File: src/rtl/sensor_debounce_pkg.sv
// ---------------------------------------------------------------------------
// sensor_debounce_pkg
// Shared constants for the field-switch input conditioner.
//   N             : number of filtered inputs
//   IDX_*         : fixed bit positions of each switch inside raw_in/clean
//   TICK_DIV_DEF  : default clock cycles per sample tick
//   DEB_TICKS_DEF : default consecutive disagreeing ticks to accept a level
//   cnt_width()   : width of a per-bit debounce counter (never below 1)
// ---------------------------------------------------------------------------
package sensor_debounce_pkg;

   localparam int N = 6;

   localparam int IDX_L  = 0;
   localparam int IDX_M  = 1;
   localparam int IDX_H  = 2;
   localparam int IDX_US = 3;
   localparam int IDX_UA = 4;
   localparam int IDX_T  = 5;

   localparam int TICK_DIV_DEF  = 50000;
   localparam int DEB_TICKS_DEF = 20;

   typedef logic [N-1:0] sensor_vec_t;

   // The counter only has to reach DEB_TICKS-1. With DEB_TICKS=1 it never
   // leaves zero, but a zero-width vector is illegal, so keep one bit.
   function automatic int cnt_width(input int deb_ticks);
      return (deb_ticks > 1) ? $clog2(deb_ticks) : 1;
   endfunction

endpackage

File: src/rtl/sensor_debounce_cell.sv
// ---------------------------------------------------------------------------
// debounce_cell
// Conditions one raw switch input: two-flop synchroniser, tick-sampled
// agreement counter, debounced level, one-cycle change strobe and a
// combinational glitch flag for the shared glitch counter.
//   clock   : system clock, rising edge
//   Rst     : asynchronous active-low reset
//   raw     : unsynchronised switch input
//   tick    : one-cycle sample enable from the shared divider
//   clean   : debounced level
//   changed : high for the single cycle in which clean shows a new value
//   glitch  : high on a tick that aborts a partly counted transition
// ---------------------------------------------------------------------------
module debounce_cell
   import sensor_debounce_pkg::*;
#(
   parameter int DEB_TICKS = DEB_TICKS_DEF
) (
   input  logic clock,
   input  logic Rst,
   input  logic raw,
   input  logic tick,
   output logic clean,
   output logic changed,
   output logic glitch
);

   localparam int CW = cnt_width(DEB_TICKS);
   localparam logic [CW-1:0] CNT_LAST = CW'(DEB_TICKS - 1);

   logic          sync_meta;
   logic          sync_q;
   logic [CW-1:0] cnt;
   logic [CW-1:0] cnt_next;
   logic          clean_next;
   logic          changed_next;

   // Two-flop synchroniser; sync_q is raw delayed by two cycles.
   always_ff @(posedge clock or negedge Rst) begin
      if (!Rst) begin
         sync_meta <= 1'b0;
         sync_q    <= 1'b0;
      end else begin
         sync_meta <= raw;
         sync_q    <= sync_meta;
      end
   end

   // Filter decision, only acted upon on tick cycles. Agreement with a
   // non-zero count means a transition was abandoned: that is a glitch.
   // The final disagreeing tick accepts the new level and fires the strobe.
   always_comb begin
      cnt_next     = cnt;
      clean_next   = clean;
      changed_next = 1'b0;
      glitch       = 1'b0;
      if (tick) begin
         if (sync_q == clean) begin
            if (cnt != '0) begin
               cnt_next = '0;
               glitch   = 1'b1;
            end
         end else if (cnt == CNT_LAST) begin
            clean_next   = sync_q;
            cnt_next     = '0;
            changed_next = 1'b1;
         end else begin
            cnt_next = cnt + 1'b1;
         end
      end
   end

   // State register for the counter, the clean level and the strobe.
   always_ff @(posedge clock or negedge Rst) begin
      if (!Rst) begin
         cnt     <= '0;
         clean   <= 1'b0;
         changed <= 1'b0;
      end else begin
         cnt     <= cnt_next;
         clean   <= clean_next;
         changed <= changed_next;
      end
   end

endmodule

File: src/rtl/sensor_debounce.sv
// ---------------------------------------------------------------------------
// sensor_debounce
// Input conditioner for the irrigation controller's level probes (L, M, H)
// and soil/air/timer inputs (Us, Ua, T). Owns the shared sample-tick divider,
// one debounce_cell per input, the pooled saturating glitch counter and the
// tank-level consistency flag.
//   clock      : system clock, rising edge
//   Rst        : asynchronous active-low reset
//   raw_in     : unsynchronised switch inputs (bit map in the package)
//   clean      : debounced levels
//   changed    : one-cycle strobe per bit when clean flips
//   level_err  : registered (H & ~M) | (M & ~L) of clean
//   glitch_cnt : saturating count of aborted transitions, all bits pooled
// ---------------------------------------------------------------------------
module sensor_debounce
   import sensor_debounce_pkg::*;
#(
   parameter int TICK_DIV  = TICK_DIV_DEF,
   parameter int DEB_TICKS = DEB_TICKS_DEF
) (
   input  logic         clock,
   input  logic         Rst,
   input  logic [N-1:0] raw_in,
   output logic [N-1:0] clean,
   output logic [N-1:0] changed,
   output logic         level_err,
   output logic [7:0]   glitch_cnt
);

   localparam int DW = $clog2(TICK_DIV);
   localparam logic [DW-1:0] DIV_LAST = DW'(TICK_DIV - 1);

   logic [DW-1:0] div_cnt;
   logic          tick;
   sensor_vec_t   glitch;
   logic [3:0]    glitch_sum;
   logic [8:0]    glitch_total;
   logic [7:0]    glitch_next;

   // Free-running sample divider; all cells sample on the same cycle.
   always_ff @(posedge clock or negedge Rst) begin
      if (!Rst) begin
         div_cnt <= '0;
      end else if (div_cnt == DIV_LAST) begin
         div_cnt <= '0;
      end else begin
         div_cnt <= div_cnt + 1'b1;
      end
   end

   assign tick = (div_cnt == DIV_LAST);

   for (genvar i = 0; i < N; i++) begin : g_cell
      debounce_cell #(
         .DEB_TICKS (DEB_TICKS)
      ) u_cell (
         .clock   (clock),
         .Rst     (Rst),
         .raw     (raw_in[i]),
         .tick    (tick),
         .clean   (clean[i]),
         .changed (changed[i]),
         .glitch  (glitch[i])
      );
   end

   // Several bits can abort on the same tick, so add them all and clamp
   // the result at 255 instead of letting the counter wrap.
   always_comb begin
      glitch_sum = '0;
      for (int i = 0; i < N; i++) begin
         glitch_sum = glitch_sum + 4'(glitch[i]);
      end
      glitch_total = {1'b0, glitch_cnt} + 9'(glitch_sum);
      glitch_next  = (glitch_total > 9'd255) ? 8'hFF : glitch_total[7:0];
   end

   // Glitch counter and level consistency flag. A probe reading "wet" above
   // a "dry" probe is physically impossible; the flag only reports it.
   always_ff @(posedge clock or negedge Rst) begin
      if (!Rst) begin
         glitch_cnt <= 8'h00;
         level_err  <= 1'b0;
      end else begin
         glitch_cnt <= glitch_next;
         level_err  <= (clean[IDX_H] & ~clean[IDX_M]) |
                       (clean[IDX_M] & ~clean[IDX_L]);
      end
   end

endmodule

File: config.mk
export PLATFORM = asap7
export DESIGN_NAME = sensor_debounce
export DESIGN_NICKNAME = d
export VERILOG_FILES = /design/src/rtl/sensor_debounce_pkg.sv /design/src/rtl/sensor_debounce_cell.sv /design/src/rtl/sensor_debounce.sv
export SDC_FILE = /design/constraint.sdc
export NUM_CORES = 1
export LEC_CHECK = 0
export BUFFER_PORTS_ARGS = -buffer_cell BUFx2_ASAP7_75t_R
export CAP_MARGIN = 20
export CORE_MARGIN = 1.2
export CORE_UTILIZATION = 35
export CORNER = BC
export DETAILED_ROUTE_END_ITERATION = 7
export REMOVE_ABC_BUFFERS = 1
export SETUP_SLACK_MARGIN = 2.0
export SLEW_MARGIN = 20
export SYNTH_ARGS = -nofsm -noshare
export SYNTH_HDL_FRONTEND = slang
export SYNTH_HIERARCHICAL = 1
export SYNTH_MINIMUM_KEEP_SIZE = 0
export SYNTH_SLANG_ARGS = --single-unit
File: constraint.sdc
# times in ps, capacitances in fF
create_clock -name clock -period 515 [get_ports clock]
set_input_delay 154.5 -clock clock [delete_from_list [all_inputs] [get_ports clock]]
set_output_delay 154.5 -clock clock [all_outputs]
set_load 0.5 [all_outputs]
## Word level (Yosys, flattened, before mapping)

Index checks and enable logic that the tools add are counted.

| word-level totals | value |
|---|---|
| register bits after elaboration | 79 |
| output and inout bits | 21 |
| word-level logic and storage cells | 151 |

| operators by class | value |
|---|---|
| add/sub/neg operators | 13 |
| magnitude comparators | 1 |
| equality and inequality tests | 19 |
| muxes and demuxes | 56 |
| bitwise logic cells | 11 |
| reduce and logical (&&, ||, !) cells | 18 |

Operator list:

| kind | count |
|---|---|
| 2-to-1 mux 5 bit | 18 |
| 2-to-1 mux 1 bit | 36 |
| adder 5 x 1 -> 5 bit (second input constant) | 6 |
| equality test 5 bit (second input constant) | 6 |
| nonzero test 5 bit | 6 |
| AND reduction 3 bit | 6 |
| adder 16 x 1 -> 16 bit (second input constant) | 1 |
| equality test 16 bit (second input constant) | 1 |
| 2-to-1 mux 16 bit | 1 |
| inequality test 2 bit (second input constant) | 6 |
| AND reduction 2 bit | 6 |
| adder 8 x 4 -> 9 bit | 1 |
| > comparator 9 x 8 -> 1 bit (second input constant) | 1 |
| adder 4 x 1 -> 4 bit | 2 |
| 2-to-1 mux 8 bit | 1 |
| NOT 1 bit | 8 |
| equality test 1 bit | 6 |
| adder 3 x 1 -> 4 bit | 1 |
| adder 2 x 1 -> 3 bit | 1 |
| adder 1 x 1 -> 2 bit | 1 |
| bitwise AND 1 bit | 2 |
| OR 1 bit | 1 |

## Depth between registers and ports, before layout

Gate-level depths: netlist of the first run.

| logic depth | value |
|---|---|
| word-level depth | 12 |
| gate-level depth with buffers | 17 |
| mapped depth without buffers | 16 |

## Cells and area by module

Netlist of the first run, hierarchy kept.

By module, submodules not included:

| module | times used | cells an instance | area an instance (um^2) |
|---|---|---|---|
| debounce_cell | 6 | 51 | 7.130 |
| sensor_debounce | 1 | 127 | 19.931 |

## Least setup slack after synthesis of the first run

OpenSTA, ideal clock, no wires.

| timing | value |
|---|---|
| path type | register to register |
| start | register div_cnt[0] |
| end | register glitch_cnt[6] |
| library setup time | 5.2 ps |
| data arrival time | 479.5 ps |
| data required time | 509.8 ps |
| path slack | 30.3 ps |
| stages on the path, launching flop included | 17 |
| path buffers | 1 |
| clock period less this slack | 484.7 ps |
| path through | DFFASRHQNx1 -> OR4x2 -> OR4x1 -> INVx1 -> BUFx2 -> AND3x1 -> INVx1 -> FAx1 -> FAx1 -> INVx1 -> FAx1 -> FAx1 -> INVx1 -> AO211x2 -> AO21x1 -> OR5x1 -> OA21x2 |

| on the way | value |
|---|---|
| longest elaborated chain between the ends | 10 |
| elaborated cells between the ends (all ways) | 15 |
| those cells by class | add/sub: 6; order compare: 1; eq/ne: 1; mux: 7 |

Ends and longest elaborated chain:

| what | line | text |
|---|---|---|
| from (decl) | sensor_debounce.sv:33 | `logic [DW-1:0] div_cnt;` |
| from (signal assigned) | sensor_debounce.sv:47 | `div_cnt <= div_cnt + 1'b1;` |
| equality test 16 bit * | sensor_debounce.sv:51 | `assign tick = (div_cnt == DIV_LAST);` |
| net tick | sensor_debounce.sv:34 | `logic tick;` |
| 2-to-1 mux 1 bit * | sensor_debounce_cell.sv:57 | `if (tick) begin` |
| net glitch[0] | sensor_debounce.sv:35 | `sensor_vec_t glitch;` |
| adder 1 x 1 -> 2 bit * | sensor_debounce.sv:72 | `glitch_sum = glitch_sum + 4'(glitch[i]);` |
| adder 2 x 1 -> 3 bit * | sensor_debounce.sv:72 |  |
| adder 3 x 1 -> 4 bit * | sensor_debounce.sv:72 |  |
| adder 4 x 1 -> 4 bit * (2 in a row) | sensor_debounce.sv:72 |  |
| adder 8 x 4 -> 9 bit * | sensor_debounce.sv:74 | `glitch_total = {1'b0, glitch_cnt} + 9'(glitch_sum);` |
| > comparator 9 x 8 -> 1 bit | sensor_debounce.sv:75 | `glitch_next = (glitch_total > 9'd255) ? 8'hFF : glitch_total[7:0];` |
| 2-to-1 mux 8 bit * | sensor_debounce.sv:75 |  |
| net glitch_next[6] | sensor_debounce.sv:38 | `logic [7:0] glitch_next;` |
| to (signal assigned) | sensor_debounce.sv:85 | `glitch_cnt <= glitch_next;` |
| to (decl) | sensor_debounce.sv:27 | `output logic [7:0] glitch_cnt` |

Mark *: on every way through the listed nets, which the timed path passes. The rest lies on a longest branch.
A chain may end at the register's enable or synchronous reset.

## Worst setup path in the final report of the first run

Ends and elaborated chain as after synthesis.

==> run summary, run 1 <==
result of the run - finished clean
hold worst-path end - g_cell[5].u_cell/sync_q
worst slew margin relative to its limit - 55.35%
max-slew violations - 0
maximum frequency from static timing analysis - 2115 MHz
cells traversed along the worst timing path - OR4x2 -> OR4x1 -> INVx1 -> AND3x1 -> INVx1 -> FAx1 -> FAx1 -> INVx1 -> FAx1 -> FAx1 -> INVx1 -> AO211x2 -> AO21x1 -> OR5x1 -> OA21x2
CTS tree - built
maximum net fanout on the critical path - 7
starting density of the core - 35.54%
class of the worst hold path - reg2reg
relative contribution of combinational cells to total power - 5.4%
minimum period implied by the final worst setup slack - 472.7 ps
design internal power - 0.2199 mW
average vias per placed instance - 6.325
vias in the first global route - 3,654
GR Layer Usage M2 - 12.18%
WL final - 1.037 mm
library cells used by synthesis - 33
cell type with the largest total area after synthesis - DFFASRHQNx1_ASAP7_75t_R
Vert. Die Dim - 15.79 microns
M4 Usage GRT - 1.838%
Post-CTS Setup Inserts - 0
number of buffers and inverters on the critical path - 4
num ports - 29
reg2reg start - div_cnt[0]
worst endpoint required time - 560 ps
fraction of power consumed by the clock network - 50.5%
post-route core utilization - 40.72%
Die X - 15.79 microns
Post-CTS Hold Fix Bufs - 0
mean instance size in the synthesized netlist - 0.1448 sq um
residual DRC count - 0
net switching component of the power - 0.09397 mW
busiest layer in global routing - M2
total length of routed M4 wires - 76 microns
Clk pin slew, worst setup/hold paths - 18 ps
M3 track demand over resource - 10.23%
launch point of the worst hold path - g_cell[5].u_cell/sync_meta
RSZ-0062 raised after global routing - false
count of endpoints failing hold in the final timing report - 0
maximum capacitance violations - 0
flip-flop and latch count after synthesis - 79
DR iter-0 viols - 114
PwrDens - 4368 nW/um^2
reg-to-reg slack, setup - 42 ps
M2 Wirelength - 428 microns
proportion of power drawn by flip-flops and latches - 44.1%
wire length of the first global-routing pass - 1.727 mm
detailed-placement wirelength estimate - 753.1 microns
maximum single-stage delay on the critical path - 64 ps
CTS buffer count - 9
CP top delay family - adder cells
class of the most critical setup path - reg2reg
most used cells in the layout excluding fill and tap cells - 79 x DFFASRHQNx1_ASAP7_75t_R, 79 x TIEHIx1_ASAP7_75t_R, 75 x INVx1_ASAP7_75t_R, 30 x BUFx2_ASAP7_75t_R, 27 x AO21x1_ASAP7_75t_R
largest net degree at the start of global routing - 41
crit path DAT - 518 ps
Antenna diodes - 0
deepest clock path buffer count - 2
net count of the finished layout - 546
IR Drop Worst-Case VDD - 0.001561 V
total of buffers placed on input and output ports - 28
master cell of the clock root buffer - BUFx4_ASAP7_75t_R
die area - 249.2 sq um
M3 routed wirelength - 507 microns
setup violation total in the final timing report - 0
depth of the most critical reg-to-reg path - 15
worst setup slack before clock tree synthesis - 44.78 ps
Yosys top cell area share - 47.76%
total of warnings raised by yosys - 38
final setup slack of the worst path - 42.28 ps
last weighted congestion value of the routability-driven placer - 0.5564
DRT antenna net count - 0
Leakage - 35.81 nW
global route total overflow - 0
combined area of all synthesized cells - 62.71 sq um
cell types with the largest area share after synthesis - DFFASRHQNx1_ASAP7_75t_R 48%, INVx1_ASAP7_75t_R 5.2%, AO21x1_ASAP7_75t_R 3.8%, XOR2x2_ASAP7_75t_R 3.3%, OA21x2_ASAP7_75t_R 3.1%
fraction of layout cells with a size suffix above 1 - 26.90%
Reg2Reg Capture Point - glitch_cnt[6]
via total after detailed routing - 4,029
detailed-routing iteration count for the pre-antenna-repair pass - 4
area added between synthesis and finish - 14.58%
Post-Route Skew - 3.447 ps
pin slew with the least headroom to its limit - 142.9 ps
endpoint type of the worst setup path - flip-flop
critical path's slowest cell - FAx1_ASAP7_75t_R
Sw Ratio - 29.94%
CORE AREA - 176.5 sq um
count of cells resized by post-cts repair - 0
post-detailed-route wirelength per cell - 1.628 microns
Core Rows - 49
Clock Latency Late Sink - 48 ps
H-tree depth - 3
sequential area share after synthesis - 47.76%
cells after synthesis - 433
final period utilization - 91.79%
category of the worst setup path launch point - flip-flop
number of cells on the worst hold path - 1
global-route usage over all layers - 5.262%
TritonCTS Sinks - 79
## registers in the layout (all words and copies together), names as in the netlist
name,cells
glitch_cnt,8
g_cell.u_cell/sync_q,6
g_cell.u_cell/cnt,30
g_cell.u_cell/clean,6
div_cnt,16
g_cell.u_cell/changed,6
level_err,1
g_cell.u_cell/sync_meta,6
## synthesized netlist by cell type
| master | n |
|---|---|
| AND2x2_ASAP7_75t_R | 16 |
| AND2x4_ASAP7_75t_R | 1 |
| AND3x1_ASAP7_75t_R | 15 |
| AND4x1_ASAP7_75t_R | 13 |
| AND5x1_ASAP7_75t_R | 12 |
| AO211x2_ASAP7_75t_R | 2 |
| AO21x1_ASAP7_75t_R | 27 |
| AO21x2_ASAP7_75t_R | 6 |
| AOI21x1_ASAP7_75t_R | 6 |
| BUFx2_ASAP7_75t_R | 8 |
| BUFx3_ASAP7_75t_R | 6 |
| DFFASRHQNx1_ASAP7_75t_R | 79 |
| FAx1_ASAP7_75t_R | 4 |
| INVx1_ASAP7_75t_R | 75 |
| MAJx2_ASAP7_75t_R | 1 |
| NAND2x1_ASAP7_75t_R | 12 |
| NAND2x2_ASAP7_75t_R | 6 |
| NOR2x1_ASAP7_75t_R | 20 |
| NOR3x1_ASAP7_75t_R | 1 |
| OA211x2_ASAP7_75t_R | 6 |
| OA21x2_ASAP7_75t_R | 19 |
| OA22x2_ASAP7_75t_R | 1 |
| OAI21x1_ASAP7_75t_R | 16 |
| OR2x2_ASAP7_75t_R | 9 |
| OR2x4_ASAP7_75t_R | 1 |
| OR3x1_ASAP7_75t_R | 14 |
| OR3x4_ASAP7_75t_R | 2 |
| OR4x1_ASAP7_75t_R | 12 |
| OR4x2_ASAP7_75t_R | 2 |
| OR5x1_ASAP7_75t_R | 9 |
| TIEHIx1_ASAP7_75t_R | 7 |
| XNOR2x2_ASAP7_75t_R | 12 |
| XOR2x2_ASAP7_75t_R | 13 |
## final cells by class
cell class	instances	area, sq um
tie cells	79	3.455
clock buffers	14	1.648
inverters	75	3.281
repair buffers	32	2.449
clock inverters	2	0.1458
well taps	98	2.858
fillers	852	104.6
flip-flops and latches	79	29.95
multi-input cells	258	28.07
## metal layers
metal | vias up | part of all wire, %
M7 | - | 0
M6 | 0 | 0
M1 | 1563 | -
M3 | 186 | 49
M2 | 2253 | 41
M4 | 27 | 7.3
M5 | 0 | 2.4
## worst max-delay path by stage
stage | startpoint | end | slack (ps) | depth (start not counted)
floorplan | div_cnt[0] | glitch_cnt[6] | -73 | 15
global placement | div_cnt[0] | glitch_cnt[6] | 56 | 15
detailed placement | div_cnt[0] | glitch_cnt[6] | 45 | 15
CTS | div_cnt[0] | glitch_cnt[6] | 42 | 15
global route | div_cnt[0] | glitch_cnt[6] | 24 | 15
finish | div_cnt[0] | glitch_cnt[6] | 42 | 15
## power groups by stage
stage	sequential, mW	clock [mW]	combinational [mW]
after detailed placement	0.143	0	0.0168
final	0.138	0.159	0.0169
after global routing	0.138	0.169	0.0182
after global placement	0.143	0	0.0168
after CTS	0.138	0.162	0.0168
after floorplan	0.142	0	0.0103
## stage by stage
| step | cell area [sq um] | cells | TNS (ps) | hold WS, ps | power [mW] |
|---|---|---|---|---|---|
| 2_1_floorplan | 64.75 | 491 | -391.1 | 30.83 | 0.1527 |
| 3_3_place_gp | 70.06 | 621 | 0 | 31.15 | 0.1594 |
| 3_5_place_dp | 70.06 | 621 | 0 | 31.33 | 0.1594 |
| 4_1_cts | 71.85 | 637 | 0 | 29.76 | 0.3175 |
| 5_1_grt | 71.85 | 637 | 0 | 30.85 | 0.3258 |
| 6_report | 71.85 | 637 | 0 | 29.73 | 0.3139 |
## cell families after synthesis
family	synth area share, %
and+or+nand+nor	22.83
buffers and inverters	6.998
AOI/OAI and AO/OA	14.02
DFF	47.76
xor gates and xnor gates	6.394
other	0.4883
adders and majority gates	1.511
Note: power is estimated with default switching activity, not from simulation.
==> inputs of run 2 (changes only) <==
--- a/config.mk
+++ b/config.mk
@@ -7,10 +7,12 @@
 export LEC_CHECK = 0
 export BUFFER_PORTS_ARGS = -buffer_cell BUFx2_ASAP7_75t_R
 export CAP_MARGIN = 20
+export CORE_ASPECT_RATIO = 0.75
 export CORE_MARGIN = 1.2
-export CORE_UTILIZATION = 35
+export CORE_UTILIZATION = 55
 export CORNER = BC
 export DETAILED_ROUTE_END_ITERATION = 7
+export PLACE_DENSITY = 0.75
 export REMOVE_ABC_BUFFERS = 1
 export SETUP_SLACK_MARGIN = 2.0
 export SLEW_MARGIN = 20
==> run summary, run 2 (synthesis gave the netlist of run 1 again) <==
busiest layer in global routing - M2
most used cells in the layout excluding fill and tap cells - 79 x DFFASRHQNx1_ASAP7_75t_R, 79 x TIEHIx1_ASAP7_75t_R, 75 x INVx1_ASAP7_75t_R, 29 x BUFx2_ASAP7_75t_R, 27 x AO21x1_ASAP7_75t_R
total length of routed M4 wires - 114 microns (+50%)
total of buffers placed on input and output ports - 28 (unchanged)
Clock Latency Late Sink - 48 ps (about the same)
Post-CTS Setup Inserts - 0 (unchanged)
CTS buffer count - 9 (unchanged)
residual DRC count - 0 (unchanged)
result of the run - finished clean
TritonCTS Sinks - 79 (unchanged)
category of the worst setup path launch point - flip-flop
fraction of layout cells with a size suffix above 1 - 27.04% (+0.14 points)
Antenna diodes - 0 (unchanged)
number of flip-flops in the largest register - 30 (unchanged)
H-tree depth - 3 (unchanged)
launch point of the worst hold path - g_cell[5].u_cell/sync_meta
Post-CTS Hold Fix Bufs - 0 (unchanged)
maximum net fanout on the critical path - 7 (unchanged)
deepest clock path buffer count - 2 (unchanged)
die area - 171.5 sq um (-31%)
num ports - 29 (unchanged)
endpoint type of the worst setup path - flip-flop
GR Layer Usage M2 - 18.03% (+5.9 points)
maximum capacitance violations - 0 (unchanged)
M3 track demand over resource - 14.20% (+4.0 points)
M3 routed wirelength - 480 microns (-5.3%)
final setup slack of the worst path - 22.51 ps (-19.76 ps)
setup violation total in the final timing report - 0 (unchanged)
final period utilization - 95.63% (+3.8 points)
registers with the most flip-flops - g_cell.u_cell/cnt: 30 flops, div_cnt: 16 flops, glitch_cnt: 8 flops
RSZ-0062 raised after global routing - false
reg2reg start - div_cnt[0]
wire length of the first global-routing pass - 1.687 mm (-2.3%)
worst slew margin relative to its limit - 37.58% (-18 points)
max-slew violations - 0 (unchanged)
Vert. Die Dim - 11.65 microns (-26%)
crit path DAT - 536 ps (+18 ps)
Clk pin slew, worst setup/hold paths - 19 ps (about the same)
area added between synthesis and finish - 13.55%
M4 Usage GRT - 2.591% (+0.75 points)
count of cells resized by post-cts repair - 0 (unchanged)
overall power of the completed layout - 0.3305 mW (+5.3%)
minimum period implied by the final worst setup slack - 492.5 ps (+19.76 ps)
CTS tree - built
DR iter-0 viols - 140 (+23%)
Die X - 14.73 microns (-6.7%)
average vias per placed instance - 6.756 (+6.8%)
class of the worst hold path - reg2reg
origin of the worst setup path - div_cnt[0]
class of the most critical setup path - reg2reg
master cell of the clock root buffer - BUFx4_ASAP7_75t_R
IR Drop Worst-Case VDD - 0.001639 V (+5.0%)
pin slew with the least headroom to its limit - 199.7 ps (+56.88 ps)
Post-Route Skew - 3.605 ps (+0.1576 ps)
post-detailed-route wirelength per cell - 1.658 microns (+1.9%)
net count of the finished layout - 547 (+0.18%)
Leakage - 36.10 nW (+0.80%)
last weighted congestion value of the routability-driven placer - 0.5490 (-1.3%)
count of endpoints failing hold in the final timing report - 0 (unchanged)
largest net degree at the start of global routing - 59 (+44%)
global route total overflow - 0 (unchanged)
global-route usage over all layers - 7.452% (+2.2 points)
worst setup slack before clock tree synthesis - 27.01 ps (-17.77 ps)
starting density of the core - 57.42% (+22 points)
vias in the first global route - 3,665 (+0.30%)
detailed-routing iteration count for the pre-antenna-repair pass - 4 (unchanged)
WL final - 1.005 mm (-3.1%)
detailed-placement wirelength estimate - 738.8 microns (-1.9%)
CORE AREA - 109.2 sq um (-38%)
Core Rows - 33 (-33%)
worst endpoint required time - 558 ps (-2 ps)
via total after detailed routing - 4,094 (+1.6%)
maximum frequency from static timing analysis - 2031 MHz (-4.0%)
top register by number of flip-flops - g_cell.u_cell/cnt
M2 Wirelength - 387 microns (-9.6%)
PwrDens - 4641 nW/um^2 (+6.2%)
DRT antenna net count - 0 (unchanged)
[run 2: layer usage]
| metal | vias to the layer above | share of wire [%] |
|---|---|---|
| M7 | - | 0 |
| M6 | 0 | 0 |
| M5 | 0 | 2.2 |
| M4 | 33 | 11 |
| M3 | 286 | 48 |
| M2 | 2210 | 39 |
| M1 | 1565 | - |
[run 2: where the power goes]
part | total, mW | leakage (nW) | internal [mW] | switching [mW]
logic | 0.0167 | 26.2 | 0.00372 | 0.0130
clock network | 0.175 | 1.69 | 0.0971 | 0.0780
registers | 0.139 | 8.18 | 0.137 | 0.00133
total | 0.330 | 36.1 | 0.238 | 0.0923
[run 2: area by class of cell]
type                            count  area, sq um
Timing Repair Buffer               33        2.479
Fill cell                         550        38.01
Clock inverter                      1      0.07290
Multi-Input combinational cell    258        28.07
Tie cell                           79        3.455
Tap cell                           66        1.925
Clock buffer                       15        1.983
Inverter                           75        3.281
Sequential cell                    79        29.95
[run 2: final timing paths]
check,slack [ps],endpoint,cells past startpoint
min,28,g_cell[5].u_cell/sync_q,1
max in group asynchronous,287,glitch_cnt[6],2
min in group asynchronous,143,g_cell[3].u_cell/sync_meta,1
min reg2reg,28,g_cell[5].u_cell/sync_q,1
max reg2reg,23,glitch_cnt[6],15
max,23,glitch_cnt[6],15
[run 2: critical path, cell delays in order, from the launching register on]
cell	delay [ps]
DFFASRHQNx1_ASAP7_75t_R	56
OR4x2_ASAP7_75t_R	45
OR4x1_ASAP7_75t_R	43
INVx1_ASAP7_75t_R	26
AND3x1_ASAP7_75t_R	23
INVx1_ASAP7_75t_R	10
FAx1_ASAP7_75t_R	49
FAx1_ASAP7_75t_R	60
INVx1_ASAP7_75t_R	14
FAx1_ASAP7_75t_R	22
FAx1_ASAP7_75t_R	36
INVx1_ASAP7_75t_R	12
AO211x2_ASAP7_75t_R	19
AO21x1_ASAP7_75t_R	23
OR5x1_ASAP7_75t_R	35
OA21x2_ASAP7_75t_R	14
[run 2: per-stage QoR]
stage	hold slack, ps	instance area, sq um	cells	util [%]	setup TNS (ps)
after global placement	30.91	69.07	589	63.24	0
after floorplan	30.83	64.75	491	-	-391.1
after detailed placement	31.05	69.07	589	63.24	0
after CTS	29.01	71.12	605	65.12	0
final	28.47	71.21	606	65.20	0
after global routing	29.60	71.21	606	65.20	0
==> inputs of run 3 (changes only) <==
--- a/config.mk
+++ b/config.mk
@@ -12,7 +12,7 @@
 export CORE_UTILIZATION = 55
 export CORNER = BC
 export DETAILED_ROUTE_END_ITERATION = 7
-export PLACE_DENSITY = 0.75
+export PLACE_DENSITY_LB_ADDON = 0.12
 export REMOVE_ABC_BUFFERS = 1
 export SETUP_SLACK_MARGIN = 2.0
 export SLEW_MARGIN = 20
==> run summary, run 3 (synthesis gave the netlist of run 1 again) <==
result of the run - finished clean
most used cells in the layout excluding fill and tap cells - 79 x DFFASRHQNx1_ASAP7_75t_R, 79 x TIEHIx1_ASAP7_75t_R, 75 x INVx1_ASAP7_75t_R, 30 x BUFx2_ASAP7_75t_R, 27 x AO21x1_ASAP7_75t_R
class of the most critical setup path - reg2reg
setup violation total in the final timing report - 0 (unchanged)
Post-Route Skew - 3.117 ps (-0.4875 ps)
DRT antenna net count - 0 (unchanged)
Final Instance Count excl. Fillers - 604 (-0.33%)
minimum period implied by the final worst setup slack - 470.3 ps (-22.21 ps)
category of the worst setup path launch point - flip-flop
design internal power - 0.2362 mW (-0.80%)
Clk pin slew, worst setup/hold paths - 18 ps (about the same)
detailed-placement wirelength estimate - 735.7 microns (-0.42%)
maximum capacitance violations - 0 (unchanged)
class of the worst hold path - reg2reg
residual DRC count - 0 (unchanged)
DR iter-0 viols - 142 (+1.4%)
Antenna diodes - 0 (unchanged)
global route total overflow - 0 (unchanged)
TritonCTS Sinks - 79 (unchanged)
registers with the most flip-flops - g_cell.u_cell/cnt: 30 flops, div_cnt: 16 flops, glitch_cnt: 8 flops
pin slew with the least headroom to its limit - 181.3 ps (-18.41 ps)
IR Drop Worst-Case VDD - 0.001666 V (+1.7%)
RSZ-0062 raised after global routing - false
WL final - 997 microns (-0.80%)
wire length of the first global-routing pass - 1.662 mm (-1.5%)
fraction of power consumed by the clock network - 52.7% (-0.3 points)
reg2reg start - div_cnt[0]
worst endpoint required time - 560 ps (about the same)
area added between synthesis and finish - 13.30%
maximum frequency from static timing analysis - 2126 MHz (+4.7%)
net switching component of the power - 0.09242 mW (+0.14%)
post-detailed-route wirelength per cell - 1.651 microns (-0.47%)
Vert. Die Dim - 11.65 microns (unchanged)
origin of the worst setup path - div_cnt[0]
crit path DAT - 515 ps (-21 ps)
launch point of the worst hold path - g_cell[5].u_cell/sync_meta
Leakage - 35.97 nW (-0.38%)
worst hold slack across all endpoints - 29.58 ps (+1.111 ps)
Sw Ratio - 28.12% (+0.19 points)
total length of routed M4 wires - 85 microns (-25%)
master cell of the clock root buffer - BUFx4_ASAP7_75t_R
via total after detailed routing - 4,094 (unchanged)
M2 Wirelength - 397 microns (+2.6%)
count of cells resized by post-cts repair - 0 (unchanged)
total of buffers placed on input and output ports - 28 (unchanged)
starting density of the core - 57.42% (unchanged)
die area - 171.5 sq um (unchanged)
relative contribution of combinational cells to total power - 5.1% (about the same)
vias in the first global route - 3,686 (+0.57%)
number of flip-flops in the largest register - 30 (unchanged)
deepest clock path buffer count - 2 (unchanged)
largest net degree at the start of global routing - 56 (-5.1%)
last weighted congestion value of the routability-driven placer - 0.5747 (+4.7%)
Core Rows - 33 (unchanged)
top register by number of flip-flops - g_cell.u_cell/cnt
proportion of power drawn by flip-flops and latches - 42.2% (+0.3 points)
global-route usage over all layers - 7.387% (-0.065 points)
M3 routed wirelength - 484 microns (+0.83%)
Clock Latency Late Sink - 47 ps (about the same)
CTS tree - built
num ports - 29 (unchanged)
maximum net fanout on the critical path - 7 (unchanged)
average vias per placed instance - 6.778 (+0.33%)
fraction of layout cells with a size suffix above 1 - 26.77% (-0.27 points)
detailed-routing iteration count for the pre-antenna-repair pass - 4 (unchanged)
Post-CTS Setup Inserts - 0 (unchanged)
count of endpoints failing hold in the final timing report - 0 (unchanged)
endpoint type of the worst setup path - flip-flop
final period utilization - 91.32% (-4.3 points)
max-slew violations - 0 (unchanged)
H-tree depth - 3 (unchanged)
post-route core utilization - 65.05% (-0.15 points)
Post-CTS Hold Fix Bufs - 0 (unchanged)
count of placed standard cells including taps - 588 (-0.17%)
PwrDens - 4626 nW/um^2 (-0.32%)
overall power of the completed layout - 0.3287 mW (-0.54%)
CORE AREA - 109.2 sq um (unchanged)
CTS buffer count - 9 (unchanged)
net count of the finished layout - 545 (-0.37%)
Die X - 14.73 microns (unchanged)
worst slew margin relative to its limit - 43.33% (+5.8 points)
-- run 3: changes by cell type in the layout (fill, tap and decap cells not counted) --
| cell | delta |
|---|---|
| BUFx12_ASAP7_75t_R | +1 |
| BUFx2_ASAP7_75t_R | +1 |
| BUFx3_ASAP7_75t_R | -3 |
| BUFx6f_ASAP7_75t_R | +1 |
| BUFx8_ASAP7_75t_R | -2 |
-- run 3: through the flow --
stage	TNS, ps	instance area [sq um]	setup slack (ps)
3_3_place_gp	0	69.04	61.74
2_1_floorplan	-391.1	64.75	-73.23
6_report	0	71.05	44.72
3_5_place_dp	0	69.04	47.85
4_1_cts	0	71.05	44.08
5_1_grt	0	71.05	28.23
-- run 3: critical path, stage by stage, from the launching register on --
cell                     delay [ps]
DFFASRHQNx1_ASAP7_75t_R          55
OR4x2_ASAP7_75t_R                44
OR4x1_ASAP7_75t_R                32
INVx1_ASAP7_75t_R                15
AND3x1_ASAP7_75t_R               20
INVx1_ASAP7_75t_R                10
FAx1_ASAP7_75t_R                 48
FAx1_ASAP7_75t_R                 62
INVx1_ASAP7_75t_R                13
FAx1_ASAP7_75t_R                 23
FAx1_ASAP7_75t_R                 37
INVx1_ASAP7_75t_R                13
AO211x2_ASAP7_75t_R              19
AO21x1_ASAP7_75t_R               23
OR5x1_ASAP7_75t_R                34
OA21x2_ASAP7_75t_R               14
-- run 3: power by group through the flow --
stage	sequential (mW)	clock (mW)	combinational, mW
2_1_floorplan	0.142	0	0.0103
3_3_place_gp	0.143	0	0.0165
3_5_place_dp	0.143	0	0.0167
4_1_cts	0.139	0.176	0.0167
5_1_grt	0.139	0.182	0.0181
6_report	0.139	0.173	0.0168
-- run 3: path summary, 6_finish.rpt --
path	to	slack, ps	depth (start not counted)
max	glitch_cnt[6]	45	15
min	g_cell[5].u_cell/sync_q	30	1
max reg2reg	glitch_cnt[6]	45	15
min reg2reg	g_cell[5].u_cell/sync_q	30	1
max in group asynchronous	g_cell[0].u_cell/sync_meta	293	2
min in group asynchronous	g_cell[3].u_cell/cnt[1]	139	1
-- run 3: final cells by class --
class                      count  area (sq um)
clock buffer                  15         1.939
clock inverter                 1       0.07290
fill                         572         38.17
inverter                      75         3.281
multi-input combinational    258         28.07
sequential                    79         29.95
tap                           66         1.925
tie                           79         3.455
timing repair buffer          31         2.362
-- run 3: per-layer routing --
metal	GRT usage [%]	share of wire, %
M2	17.63	40
M6	0	0
M4	2.288	8.5
M7	0	0
M3	14.14	49
M5	2.350	2.9
